[config.mk]
export PLATFORM = asap7
export DESIGN_NAME = parser_input_arbiter
export DESIGN_NICKNAME = d
export VERILOG_FILES = /design/src/rtl/parser_pkg.sv /design/src/rtl/parser_input_arbiter_rr_picker.sv /design/src/rtl/parser_input_arbiter.sv
export SDC_FILE = /design/constraint.sdc
export NUM_CORES = 1
export LEC_CHECK = 0
export ABC_AREA = 1
export BUFFER_PORTS_ARGS = -buffer_cell BUFx2_ASAP7_75t_R
export CORE_AREA = 2 2 11.1 11.3
export CORNER = BC
export DETAILED_ROUTE_END_ITERATION = 8
export DIE_AREA = 0 0 13.1 13.3
export PLACE_DENSITY = 0.88
export SLEW_MARGIN = 5
export SYNTH_ARGS = -nofsm -noshare
export SYNTH_HDL_FRONTEND = slang
export SYNTH_SLANG_ARGS = --single-unit
[constraint.sdc]
# times in ps, capacitances in fF
create_clock -name clk -period 200 [get_ports clk]
set_clock_uncertainty 15 [all_clocks]
set_input_delay 40 -clock clk [delete_from_list [all_inputs] [get_ports clk]]
set_output_delay 40 -clock clk [all_outputs]
set_load 3 [all_outputs]
[src/rtl/parser_pkg.sv]
// Shared types and parser framing constants for the parser input path.
package parser_pkg;

   typedef enum logic {
      IDLE  = 1'b0,
      GRANT = 1'b1
   } arb_state_t;

   localparam int PARSER_WORD_W    = 32;
   localparam int PARSER_MAX_WORDS = 12;
   localparam int PARSER_HDR_WORDS = 2;

endpackage

[src/rtl/parser_input_arbiter_rr_picker.sv]
// Round-robin picker: rotate requests by ptr, take lowest set bit, rotate back.
module rr_picker #(
   parameter int N_PORTS = 4,
   parameter int IDX_W   = $clog2(N_PORTS)
) (
   input  logic [N_PORTS-1:0] req,
   input  logic [IDX_W-1:0]   ptr,
   output logic [IDX_W-1:0]   idx,
   output logic               found
);

   localparam logic [IDX_W:0] N_EXT = (IDX_W+1)'(N_PORTS);

   logic [N_PORTS-1:0] rot;
   logic [IDX_W:0]     pos;
   logic [IDX_W:0]     enc;
   logic [IDX_W:0]     sum;

   // rot[i] is the request i positions after ptr, so rot[0] has top priority.
   always_comb begin
      rot = '0;
      pos = '0;
      for (int i = 0; i < N_PORTS; i++) begin
         pos = (IDX_W+1)'(i) + {1'b0, ptr};
         if (pos >= N_EXT) pos = pos - N_EXT;
         rot[i] = req[pos[IDX_W-1:0]];
      end
   end

   always_comb begin
      enc   = '0;
      found = 1'b0;
      sum   = '0;
      for (int i = N_PORTS-1; i >= 0; i--) begin
         if (rot[i]) begin
            enc   = (IDX_W+1)'(i);
            found = 1'b1;
         end
      end
      sum = enc + {1'b0, ptr};
      if (sum >= N_EXT) sum = sum - N_EXT;
      idx = sum[IDX_W-1:0];
   end

endmodule

[src/rtl/parser_input_arbiter.sv]
// Packet-granular round-robin arbiter feeding the single parser receive port,
// with a word-count watchdog that forces last at the parser's packet limit.
module parser_input_arbiter
   import parser_pkg::*;
#(
   parameter int N_PORTS   = 4,
   parameter int DATA_W    = PARSER_WORD_W,
   parameter int IDX_W     = $clog2(N_PORTS),
   parameter int MAX_WORDS = PARSER_MAX_WORDS
) (
   input  logic                      clk,
   input  logic                      reset,
   input  logic [N_PORTS*DATA_W-1:0] in_data,
   input  logic [N_PORTS-1:0]        in_val,
   input  logic [N_PORTS-1:0]        in_last,
   output logic [N_PORTS-1:0]        in_ready,
   output logic [DATA_W-1:0]         out_data,
   output logic                      out_val,
   output logic                      out_last,
   input  logic                      out_ready,
   output logic [IDX_W-1:0]          grant_idx,
   output logic                      busy,
   output logic                      pkt_done,
   output logic                      overrun,
   input  logic                      clr_err
);

   arb_state_t        state_q, state_d;
   logic [IDX_W-1:0]  grant_q, grant_d;
   logic [IDX_W-1:0]  rr_ptr_q, rr_ptr_d;
   logic [7:0]        word_cnt_q, word_cnt_d;
   logic              pkt_done_q, pkt_done_d;
   logic              overrun_q, overrun_d;

   logic [IDX_W-1:0]  pick_idx;
   logic              pick_found;
   logic [DATA_W-1:0] src_data [N_PORTS];
   logic              g_val, g_last, at_limit, accept;

   for (genvar k = 0; k < N_PORTS; k++) begin : g_src
      assign src_data[k] = in_data[k*DATA_W +: DATA_W];
   end

   rr_picker #(
      .N_PORTS (N_PORTS),
      .IDX_W   (IDX_W)
   ) u_picker (
      .req   (in_val),
      .ptr   (rr_ptr_q),
      .idx   (pick_idx),
      .found (pick_found)
   );

   assign g_val     = in_val[grant_q];
   assign g_last    = in_last[grant_q];
   assign at_limit  = (word_cnt_q == 8'(MAX_WORDS-1));
   assign busy      = (state_q == GRANT);
   assign accept    = busy && g_val && out_ready;
   assign grant_idx = grant_q;
   assign pkt_done  = pkt_done_q;
   assign overrun   = overrun_q;

   // The granted source is wired straight through; nothing is buffered here.
   always_comb begin
      // NOTE: every output gets a default before the branch so no latch is inferred.
      out_data = '0;
      out_val  = 1'b0;
      out_last = 1'b0;
      in_ready = '0;
      if (busy) begin
         out_data          = src_data[grant_q];
         out_val           = g_val;
         out_last          = g_last | at_limit;
         in_ready[grant_q] = out_ready;
      end
   end

   always_comb begin
      state_d    = state_q;
      grant_d    = grant_q;
      rr_ptr_d   = rr_ptr_q;
      word_cnt_d = word_cnt_q;
      pkt_done_d = 1'b0;
      overrun_d  = clr_err ? 1'b0 : overrun_q;
      case (state_q)
         IDLE: begin
            if (pick_found) begin
               grant_d = pick_idx;
               state_d = GRANT;
            end
         end
         GRANT: begin
            if (accept) begin
               word_cnt_d = word_cnt_q + 8'd1;
               if (out_last) begin
                  state_d    = IDLE;
                  word_cnt_d = '0;
                  rr_ptr_d   = (grant_q == IDX_W'(N_PORTS-1)) ? '0 : grant_q + 1'b1;
                  pkt_done_d = 1'b1;
                  // A truncation outranks a simultaneous clear.
                  if (at_limit && !g_last) overrun_d = 1'b1;
               end
            end
         end
         default: state_d = IDLE;
      endcase
   end

   // NOTE: state registers use non-blocking assignments so every flop samples pre-edge values.
   always_ff @(posedge clk or posedge reset) begin
      if (reset) begin
         state_q    <= IDLE;
         grant_q    <= '0;
         rr_ptr_q   <= '0;
         word_cnt_q <= '0;
         pkt_done_q <= 1'b0;
         overrun_q  <= 1'b0;
      end else begin
         state_q    <= state_d;
         grant_q    <= grant_d;
         rr_ptr_q   <= rr_ptr_d;
         word_cnt_q <= word_cnt_d;
         pkt_done_q <= pkt_done_d;
         overrun_q  <= overrun_d;
      end
   end

endmodule

Word-level counts from Yosys, hierarchy flattened:

Cells that the tools add are included.

* register bits: 15
* bits of input ports: 140
* output and inout port bits: 43
* word-level logic and storage cells: 91

* $add $sub $neg: 11
* bitwise operators: 4
* mux-type cells: 48
* reductions and logical operators: 8
* equality and inequality tests: 2
* $lt $le $gt $ge: 12

Operators with widths (number)
* 2-to-1 mux 32 bit: 3
* binary-select mux 32 bit (select 2 bit): 1
* 2-to-1 mux 1 bit: 24
* 2-to-1 mux 2 bit: 10
* >= comparator 3 bit, second input constant: 5
* < comparator 2 x 3 -> 1 bit, second input constant: 5
* binary-select mux 1 bit (select 2 bit): 6
* subtractor 2 x 1 -> 2 bit, second input constant: 5
* adder 8 x 1 -> 8 bit, second input constant: 1
* equality test 8 x 4 -> 1 bit, second input constant: 1
* 2-to-1 mux 8 bit: 1
* adder 2 x 2 -> 3 bit, first input constant: 2
* AND 4 bit: 1
* logical AND 1 bit: 4
* 2-to-1 mux 4 bit: 1
* AND reduction 2 bit: 2
* adder 1 x 2 -> 3 bit, first input constant: 1
* adder 2 x 2 -> 3 bit: 1
* >= comparator 2 x 3 -> 1 bit, second input constant: 1
* inverter 2 -> 3 bit: 1
* AND reduction 3 bit: 1
* adder 2 x 1 -> 2 bit, second input constant: 1
* demux 1 bit (select 2 bit): 1
* equality test 2 bit, second input constant: 1
* other kinds (5): 5

Longest topological paths before layout:

Gate-level depths: netlist of run 1.

* depth in word-level cells: 12
* gate-level depth with buffers: 12
* gate-level depth less buffers: 11

Cells and area by module:

From an unflattened synthesis of run 1, not the netlist that was laid out.

* cells, all modules: 290
* area, all modules: 34.467 µm²

Modules (own cells, without submodules)
* parser_input_arbiter: sequential area each 5.686 µm², times used 1, area each 28.081 µm², cells each 233
* rr_picker: sequential area each 0.000 µm², times used 1, area each 6.386 µm², cells each 57

Least setup slack after synthesis of run 1:

No wires, ideal clock.

* kind: register to register
* from: reg grant_q[1] (netlist: grant_idx[1])
* to: reg word_cnt_q[3]
* required time: 170.2 ps
* library setup time: 14.8 ps
* stages on the path, launching flop included: 11
* clock period less this slack: 231.8 ps
* arrival time: 202.0 ps
* slack: -31.8 ps
* path buffers: 0
* path through: DFFASRHQNx1 > INVx3 > NOR2x2 > AOI22x1 > NAND2x1 > AOI21x1 > INVx2 > NOR2x2 > NOR2x2 > INVx5 > AND3x2

* word-level cells in the longest chain between the ends: 5
* elaborated cells between the ends (all ways): 10
* classes of those cells: mux (6); bitwise (1); reduce/logical (3)

Ends and longest elaborated chain
* start: declaration: line parser_input_arbiter.sv:29 `logic [IDX_W-1:0] grant_q, grant_d;`
* start signal: assignment: line parser_input_arbiter.sv:120 `grant_q <= grant_d;`
* binary-select mux 1 bit (select 2 bit), on equally long branches: line parser_input_arbiter.sv:55, parser_input_arbiter.sv:54
* 2-to-1 mux 1 bit, on equally long branches: line parser_input_arbiter.sv:55, parser_input_arbiter.sv:54
* OR 1 bit / logical AND 1 bit (equally long branches): line parser_input_arbiter.sv:73, parser_input_arbiter.sv:58
* 2-to-1 mux 1 bit / logical AND 1 bit (equally long branches): line parser_input_arbiter.sv:70, parser_input_arbiter.sv:58
* 2-to-1 mux 8 bit / AND reduction 2 bit (equally long branches)
* end signal: assignment: line parser_input_arbiter.sv:122 `word_cnt_q <= word_cnt_d;`
* end: declaration: line parser_input_arbiter.sv:31 `logic [7:0] word_cnt_q, word_cnt_d;`

Parallel ways exist; a longest one is shown, timed or not. The select of a mux whose other input is x is not followed.
A chain may end at the register's enable or synchronous reset.

Worst setup path after layout of run 1:

* from: reg grant_q[0] (netlist: grant_idx[0])
* to: out out_data[20]

* word-level cells in the longest chain between the ends: 5

Ends and longest elaborated chain
* inverter 2 -> 3 bit (implied by the code): line parser_input_arbiter.sv:71 `out_data = src_data[grant_q];`
* binary-select mux 32 bit (select 2 bit): line parser_input_arbiter.sv:71
* 2-to-1 mux 32 bit (implied by the code) (2 in series): line parser_input_arbiter.sv:71
* 2-to-1 mux 32 bit: line parser_input_arbiter.sv:70 `if (busy) begin`
* end: declaration: line parser_input_arbiter.sv:17 `output logic [DATA_W-1:0] out_data,`

No other way between the ends. The select of a mux whose other input is x is not followed.

==> impl_metrics.tcl, run 1 <==
set metrics [dict create \
    fin_nets 647 \
    synth_top_cell_by_area "AO22x1" \
    rrSetupSlack_ps -37 \
    avgRoutedWirePerCell_um 2.48 \
    violations "negative setup slack" \
    startpoint "grant_idx[0]" \
    max_stage_delay_ps 48 \
    die_area_um2 174 \
    dr.pass1.iters 3 \
    worstPathRequired_ps 145 \
    syn_area_um2 30.9 \
    h-tree-depth 1 \
    io_buffers 182 \
    p_per_area_mw_per_mm2 47900 \
    drv_slew 0 \
    endpoint_kind "output port" \
    worstMarginPinSlew_ps 96.8 \
    grt_pass1_wl_mm 1.99 \
    cts.clk_slew.worst_paths_ps 20 \
    path_max_fanout 6 \
    crit_type "register to output port" \
    r2r_start "grant_idx[0]" \
    drv_cap 0 \
    netlist_instances 260 \
    fmax_mhz 3980 \
    tns_ps -2265 \
    layout_min_cycle_time_ps 252 \
    status "finished with violations" \
    fin_ws_ps -51.6 \
    relSlewSlack 0.697 \
    core-area_um2 80.4 \
    drt-initial-drc-count 46 \
    fin_area_um2 54.7 \
    hold_path.class "input pin to register" \
    grt_usage 0.0895 \
    arrival_ps 197 \
    cts_root_buf "BUFx2" \
    drc 0 \
    crit_chain "BUFx6f -> INVx4 -> NOR2x2 -> BUFx4f -> AO22x1 -> OA21x2 -> BUFx3" \
    cp-start-kind "register" \
    grt-ovfl-total 0 \
    yosysSeqAreaShare 0.184 \
    postSynthAreaPerCell_um2 0.119 \
    clk_latency_ps 32 \
    wl_mm 1.42 \
    numCtsBuffers 3 \
    reg2reg_to "word_cnt_q[4]" \
    instances_no_fill 572 \
    place_ws_ps -28.9 \
    die_y_um 13.3 \
    dp.final_hpwl_mm 1.11 \
    vias_per_cell 6.72 \
    hold_viol_final 0 \
    finalSetupViolCount 53 \
    endpoint "out_data[20]" \
    drive_above_1_share 0.644 \
    synthTopCellsByArea "AO22x1 (27%), DFFASRHQNx1 (18%), OA21x2 (11%), NAND2x1 (6.2%), NOR2x1 (5.1%)" \
    area_growth_pct 77.0 \
    finalCritPeriodShare 1.26 \
    clock_sinks 15 \
    rsz0062_at_grt "true" \
    r2r_cells 12 \
    vias 3841 \
    dpl.cell_count 543 \
    insertedDiodeCount 0 \
    peakVddDrop_mv 12.4 \
    yosys_warnings 1 \
    yosys_register_bits 15 \
    p_leak_uw 0.0329 \
    grt_max_degree 33 \
    p_total_uw 2620 \
    cts.path.max_buffers 2 \
    row_count 33 \
    synth.distinct_cells 29 \
    dieWidth_um 13.1 \
    gp_congestion 0.565 \
    initial_utilization 0.385 \
    postRouteAntennaNets 0 \
    grt_pass1_vias 3578 \
    place_area_um2 49.2 \
    cts_tree "built" \
    io_pins 183 \
    slowest_stage "DFFASRHQNx1" \
    yosysTopAreaCellShare 0.272 \
]
-- where the power goes --
group,total [uW],switching [uW],internal (uW)
combinational,2360,1100,1260
sequential,191,30.9,160
clock,64.5,37.8,26.7
-- layout by cell type (no fill, tap or decap), drive strengths merged --
cell type    n
BUF        252
AO22        64
OA21        32
INV         28
NAND2       22
NOR2        22
DFFASRHQN   15
TIEHI       15
OAI21       10
AND2         9
AND3         9
AOI21        8
NOR3         4
AOI22        3
OAI22        3
AO21         3
OR4          2
XOR2         2
OR2          1
AOI211       1
NAND3        1
-- registers in the layout, indices dropped and copies added (netlist names) --
register    flops
busy            1
grant_idx       2
word_cnt_q      8
rr_ptr_q        2
overrun         1
pkt_done        1
-- per-layer routing --
| metal | GRT usage | vias to the layer above | wire length, um |
|---|---|---|---|
| M3 | 0.164 | 347 | 609 |
| M6 | 0 | 0 | 0 |
| M2 | 0.182 | 1967 | 441 |
| M5 | 0.0481 | 0 | 124 |
| M4 | 0.0472 | 107 | 240 |
| M7 | 0 | - | 0 |
| M1 | - | 1420 | - |
-- cells by family (layout without fill, tap and decap cells) --
kind of cell / after synthesis / after routing / synth area share
simple gates: 70 / 70 / 0.219
other cells: 1 / 15 / 0.00142
compound gates: 124 / 124 / 0.488
xor+xnor: 2 / 2 / 0.0104
flops: 15 / 15 / 0.184
buf+inv: 48 / 280 / 0.0967
-- worst min-delay path by stage --
stage              end  slack [ps]  startpoint  cells past startpoint
6_report       overrun           9     clr_err                      3
5_1_grt        overrun           7     clr_err                      3
4_1_cts        overrun           7     clr_err                      3
3_5_place_dp   overrun          25     overrun                      1
3_3_place_gp   overrun          24     overrun                      1
2_1_floorplan  overrun          20     clr_err                      1
-- layout make-up --
| cell class | instances | area, um2 |
|---|---|---|
| Tap cell | 66 | 1.92 |
| Clock buffer | 4 | 0.292 |
| Tie cell | 15 | 0.656 |
| Inverter | 28 | 1.47 |
| Timing Repair Buffer | 248 | 21.9 |
| Sequential cell | 15 | 5.69 |
| Fill cell | 390 | 25.7 |
| Multi-Input combinational cell | 196 | 22.7 |
-- synth_stat cells (all sizes together) --
library cell and instances:
XOR2 2, OR4 2, OAI22 3, AOI21 8, AND2 9, BUF 20
INV 28, AO22 64, NAND3 1, NOR3 4, TIEHI 1, AOI22 3
AND3 9, OR2 1, AO21 3, OA21 32, NOR2 22, NAND2 22
AOI211 1, DFFASRHQN 15, OAI21 10
-- through the flow --
step,hold WS (ps),util
3_3_place_gp,24.3,0.612
2_1_floorplan,19.9,-
6_report,8.56,0.680
5_1_grt,7.26,0.680
4_1_cts,7.25,0.659
3_5_place_dp,25.4,0.612
-- timing repair --
item | in CTS | in global routing
endpoints found under the hold margin | 1 | 0
pin swaps | 19 | 24
resized for setup | 66 | 34
hold buffers | 1 | 0
setup buffers | 17 | 5
cloned | 2 | 4
endpoints found under the setup margin | 54 | 54
-- critical path: cells and delay by family (launching register included) --
kind                   cells  cell delay (ps)
buffers and inverters      4               62
DFF                        1               48
AOI/OAI and AO/OA          2               38
and+or+nand+nor            1               14
Note: power is estimated with default switching activity, not from simulation.
==> run 2, diff against run 1 <==
--- a/config.mk
+++ b/config.mk
@@ -7,11 +7,12 @@
 export LEC_CHECK = 0
 export ABC_AREA = 1
 export BUFFER_PORTS_ARGS = -buffer_cell BUFx2_ASAP7_75t_R
-export CORE_AREA = 2 2 11.1 11.3
+export CORE_AREA = 2 2 10.3 10.5
 export CORNER = BC
 export DETAILED_ROUTE_END_ITERATION = 8
-export DIE_AREA = 0 0 13.1 13.3
-export PLACE_DENSITY = 0.88
+export DIE_AREA = 0 0 12.3 12.5
+export GPL_ROUTABILITY_DRIVEN = 0
+export PLACE_DENSITY = 0.95
 export SLEW_MARGIN = 5
 export SYNTH_ARGS = -nofsm -noshare
 export SYNTH_HDL_FRONTEND = slang
==> constraint.sdc (replaced) <==
# times in ps, capacitances in fF
create_clock -name clk -period 290 [get_ports clk]
set_clock_uncertainty 15 [all_clocks]
set_input_delay 58 -clock clk [delete_from_list [all_inputs] [get_ports clk]]
set_output_delay 58 -clock clk [all_outputs]
set_load 3 [all_outputs]
==> run 2 against run 1 <==
- the run now ends clean
- cell area is 14% lower
- global-route usage up 0.55 points
- total power decreased by 46%
- critical path depth is 1 lower
- flip-flop and latch count is the same
- combinational power decreased by 49%
- register-to-register slack better by 61 ps
- clock power is 3.4% lower
- via count down 7.6%
- worst hold slack gained 6.0 ps
- utilization up 2.8 points
- first-iteration DRC count rose by 96%
==> impl_metrics.tcl, run 2 (same netlist as run 1, synthesis figures left out) <==
set metrics [dict create \
    wl_mm 1.30 \
    tns_ps 0 \
    path_max_fanout 21 \
    place_area_um2 45.6 \
    peakVddDrop_mv 8.39 \
    worstPathRequired_ps 217 \
    numCtsBuffers 3 \
    largest_reg_flops 8 \
    r2r_cells 8 \
    fmax_mhz 3500 \
    clk_latency_ps 32 \
    io_buffers 182 \
    finalCritPeriodShare 0.986 \
    h-tree-depth 1 \
    hold_viol_final 0 \
    r2r_start "grant_idx[1]" \
    fin_area_um2 47.1 \
    dpl.cell_count 503 \
    arrival_ps 213 \
    cts_hold_buffers 0 \
    initial_utilization 0.465 \
    dr.pass1.iters 4 \
    top_register "word_cnt_q" \
    die_y_um 12.5 \
    relSlewSlack 0.718 \
    core-area_um2 66.5 \
    holdCritStartpoint "clr_err" \
    pwr-share-seq 0.103 \
    fin_nets 598 \
    clock_sinks 15 \
    finalSetupViolCount 0 \
    vias 3548 \
    layout_commonest_cell "BUFx2" \
    drc 0 \
    p_leak_uw 0.0247 \
    cts.clk_slew.worst_paths_ps 20 \
    cts.path.max_buffers 2 \
    combPwrFrac 0.853 \
    status "finished, final reports clean" \
    hold_path_depth 2 \
    grt_pass1_vias 3297 \
    reg2reg_to "word_cnt_q[3]" \
    drv_cap 0 \
    instances_no_fill 517 \
    p_per_area_mw_per_mm2 30100 \
    intPower_uw 709 \
    crit_type "register to output port" \
    rsz0062_at_grt "false" \
    io_pins 183 \
    switching_share 0.500 \
    row_count 30 \
    dp.final_hpwl_mm 1.13 \
    layout_min_cycle_time_ps 286 \
    grt_max_degree 40 \
    cts_root_buf "BUFx2" \
    switching_power_uw 708 \
    area_growth_pct 52.5 \
    grt_pass1_wl_mm 1.84 \
    avgRoutedWirePerCell_um 2.51 \
    rrSetupSlack_ps 24 \
    vias_per_cell 6.86 \
    worstMarginPinSlew_ps 90.3 \
    drive_above_1_share 0.567 \
    dieWidth_um 12.3 \
    drt-initial-drc-count 90 \
    hold_path.class "input pin to register" \
    drv_slew 0 \
    endpoint_kind "output port" \
    grt_usage 0.0950 \
    postRouteAntennaNets 0 \
    min_to "overrun" \
    die_area_um2 154 \
    insertedDiodeCount 0 \
    cts_tree "built" \
    cp-start-kind "register" \
    grt-ovfl-total 0 \
    layout_common_cells "BUFx2 (185), AO22x1 (64), OA21x2 (32)" \
    clkPwrFrac 0.044 \
]
[run 2: layer usage]
layer  up-vias  track usage  wire length [um]
M1        1323            -                 -
M3         336        0.181               530
M5           0       0.0472               129
M4          86       0.0575               240
M2        1803        0.181               398
M7           -            0                 0
M6           0            0                 0
[run 2: critical path: stages, from the launching register on]
cell         delay (ps)
DFFASRHQNx1          61
BUFx3                21
NOR2x2               11
BUFx4f               22
AO22x1               25
OA21x2               17
BUFx2                17
[run 2: final cells by class]
cell class	count	area (um2)
multi-input combinational	197	22.3
fill	343	19.4
timing repair buffer	198	14.8
sequential	15	5.69
tap	60	1.75
inverter	28	1.41
tie	15	0.656
clock buffer	4	0.452
[run 2: repair_timing]
item | CTS | global route
resized for setup | 1 | 4
gates cloned | 0 | 1
endpoints found under the setup margin | 30 | 30
setup buffers | 5 | 4
pin swaps | 1 | 2
[run 2: how the worst max path moves through the flow]
stage                             from  cells after the start  slack (ps)             to
after floorplan           grant_idx[1]                     10          58  word_cnt_q[3]
after global placement    grant_idx[0]                      6          28   out_data[24]
final                     grant_idx[1]                      6           4   out_data[24]
after detailed placement  grant_idx[0]                      5          26    out_data[3]
after CTS                 grant_idx[1]                      5           4    out_data[7]
after global routing      grant_idx[1]                      6         0.2    out_data[1]
[run 2: power by group through the flow]
stage	clock [uW]	combinational, uW	sequential [uW]
final	62.3	1210	147
after global routing	65.0	1260	149
after CTS	62.8	1190	145
after detailed placement	0	1150	156
after global placement	0	1140	156
after floorplan	0	909	136
[run 2: through the flow]
stage / power [uW] / util / hold slack [ps] / setup slack, ps
final: 1420 / 0.709 / 14.6 / 4.12
after detailed placement: 1310 / 0.685 / 26.0 / 25.5
after global routing: 1470 / 0.709 / 13.4 / 0.183
after floorplan: 1050 / - / 22.8 / 58.2
after CTS: 1400 / 0.700 / 13.9 / 3.94
after global placement: 1290 / 0.685 / 25.7 / 28.3
==> run 3, diff against run 2 <==
--- a/config.mk
+++ b/config.mk
@@ -7,12 +7,12 @@
 export LEC_CHECK = 0
 export ABC_AREA = 1
 export BUFFER_PORTS_ARGS = -buffer_cell BUFx2_ASAP7_75t_R
-export CORE_AREA = 2 2 10.3 10.5
+export CORE_AREA = 2 2 10.6 10.8
 export CORNER = BC
 export DETAILED_ROUTE_END_ITERATION = 8
-export DIE_AREA = 0 0 12.3 12.5
+export DIE_AREA = 0 0 12.6 12.8
 export GPL_ROUTABILITY_DRIVEN = 0
-export PLACE_DENSITY = 0.95
+export PLACE_DENSITY = 0.92
 export SLEW_MARGIN = 5
 export SYNTH_ARGS = -nofsm -noshare
 export SYNTH_HDL_FRONTEND = slang
==> constraint.sdc (replaced) <==
# times in ps, capacitances in fF
create_clock -name clk -period 270 [get_ports clk]
set_clock_uncertainty 15 [all_clocks]
set_input_delay 54 -clock clk [delete_from_list [all_inputs] [get_ports clk]]
set_output_delay 54 -clock clk [all_outputs]
set_load 3 [all_outputs]
==> run 3 against run 2 <==
- via count fell by 3.4%
- cell count increased by 1.5%
- clock power shrank 27%
- register-to-register slack improved by 4 ps
- largest cell class unchanged
==> impl_metrics.tcl, run 3 (same netlist as run 1, synthesis figures left out) <==
set metrics [dict create \
    status "finished, final reports clean" \
    timing.hold.ws_ps 10.4 \
    top_register "word_cnt_q" \
    layout_commonest_cell "BUFx2" \
    cts.clk_slew.worst_paths_ps 19 \
    path_max_fanout 16 \
    vias 3426 \
    drc 0 \
    die_y_um 12.8 \
    finalCritPeriodShare 1.00 \
    p_leak_uw 0.0250 \
    cp-start-kind "register" \
    area_growth_pct 53.8 \
    r2r_start "grant_idx[1]" \
    cts_tree "built" \
    cts_root_buf "BUFx2" \
    postRouteAntennaNets 0 \
    rrSetupSlack_ps 28 \
    avgRoutedWirePerCell_um 2.34 \
    numCtsBuffers 3 \
    drive_above_1_share 0.573 \
    clock_sinks 15 \
    p_total_uw 1520 \
    clk_latency_ps 31 \
    fmax_mhz 3700 \
    hold_path.class "input pin to register" \
    peakVddDrop_mv 7.46 \
    crit_type "register to output port" \
    h-tree-depth 1 \
    core-area_um2 73.7 \
    cts.path.max_buffers 2 \
    io_pins 183 \
    p_per_area_mw_per_mm2 32000 \
    grt_pass1_wl_mm 1.84 \
    fin_nets 602 \
    finalSetupViolCount 0 \
    r2r_cells 12 \
    drv_slew 0 \
    vias_per_cell 6.53 \
    worstPathRequired_ps 201 \
    initial_utilization 0.419 \
    min_to "overrun" \
    layout_min_cycle_time_ps 270 \
    dp.final_hpwl_mm 1.08 \
    rsz0062_at_grt "true" \
    drv_cap 0 \
    grt-ovfl-total 0 \
    die_area_um2 161 \
    dieWidth_um 12.6 \
    holdCritStartpoint "clr_err" \
    wl_mm 1.23 \
    arrival_ps 201 \
    endpoint_kind "output port" \
    insertedDiodeCount 0 \
    worstMarginPinSlew_ps 90.2 \
    grt_usage 0.0881 \
    largest_reg_flops 8 \
    grt_pass1_vias 3320 \
    relSlewSlack 0.718 \
    grt_max_degree 40 \
    row_count 32 \
    layout_common_cells "BUFx2 (185), AO22x1 (64), OA21x2 (32)" \
    hold_viol_final 0 \
    drt-initial-drc-count 71 \
    dr.pass1.iters 3 \
    io_buffers 182 \
    hold_path_depth 2 \
    reg2reg_to "word_cnt_q[0]" \
]
==> run 3: cell count changes in the layout (fill, tap and decap cells not counted), sizes merged <==
cell,before,now
BUF,202,207
NOR2,23,22
==> run 3: worst max-delay path by stage <==
stage	start	endpoint	slack (ps)	depth (start not counted)
floorplan	grant_idx[1]	word_cnt_q[3]	38	10
global placement	grant_idx[0]	out_data[7]	17	5
detailed placement	grant_idx[0]	out_data[7]	17	5
CTS	grant_idx[1]	out_data[24]	1	7
global route	grant_idx[1]	out_data[24]	-5	7
finish	grant_idx[1]	out_data[24]	0.05	7
==> run 3: area by class of cell <==
cell class	count	area, um2
Timing Repair Buffer	203	15.4
Fill cell	394	26.2
Clock buffer	4	0.292
Tap cell	64	1.87
Tie cell	15	0.656
Inverter	28	1.43
Sequential cell	15	5.69
Multi-Input combinational cell	196	22.2
==> run 3: power by group <==
part / total, uW / leakage [uW] / switching, uW / internal (uW)
registers: 147 / 0.00165 / 28.7 / 119
clock network: 45.5 / 0.000174 / 25.8 / 19.7
logic: 1330 / 0.0231 / 704 / 623
total: 1520 / 0.0250 / 758 / 761
==> run 3: layer usage <==
layer	up-vias	global-route usage	wire, um
M1	1330	-	-
M2	1667	0.175	378
M3	332	0.158	483
M4	97	0.0536	233
M5	0	0.0485	134
M6	0	0	0
M7	-	0	0
==> run 3: metrics by stage <==
stage               worst slack, ps  TNS (ps)   util  instances  area, um2
global placement               17.2         0  0.627        513       46.2
floorplan                      38.2         0      -        274       31.5
detailed placement             16.6         0  0.627        513       46.2
finish                       0.0483         0  0.645        525       47.5
CTS                            1.02         0  0.637        520       46.9
global route                  -5.34      -118  0.645        525       47.5
==> run 3: what timing repair did <==
action                                 4_1_cts  5_1_grt
resized for setup                            1        6
hold buffers                                 0        0
pin swaps                                    0        3
setup endpoints to repair                   34       33
setup buffers                                3        5
endpoints found under the hold margin        0        0
==> run 3: critical path, cell delays in order, from the launching register on <==
cell and delay (ps):
DFFASRHQNx1 45, BUFx6f 19, INVx4 7, NOR2x2 13, BUFx4f 21, AO22x1 24, OA21x2 17, BUFx2 17
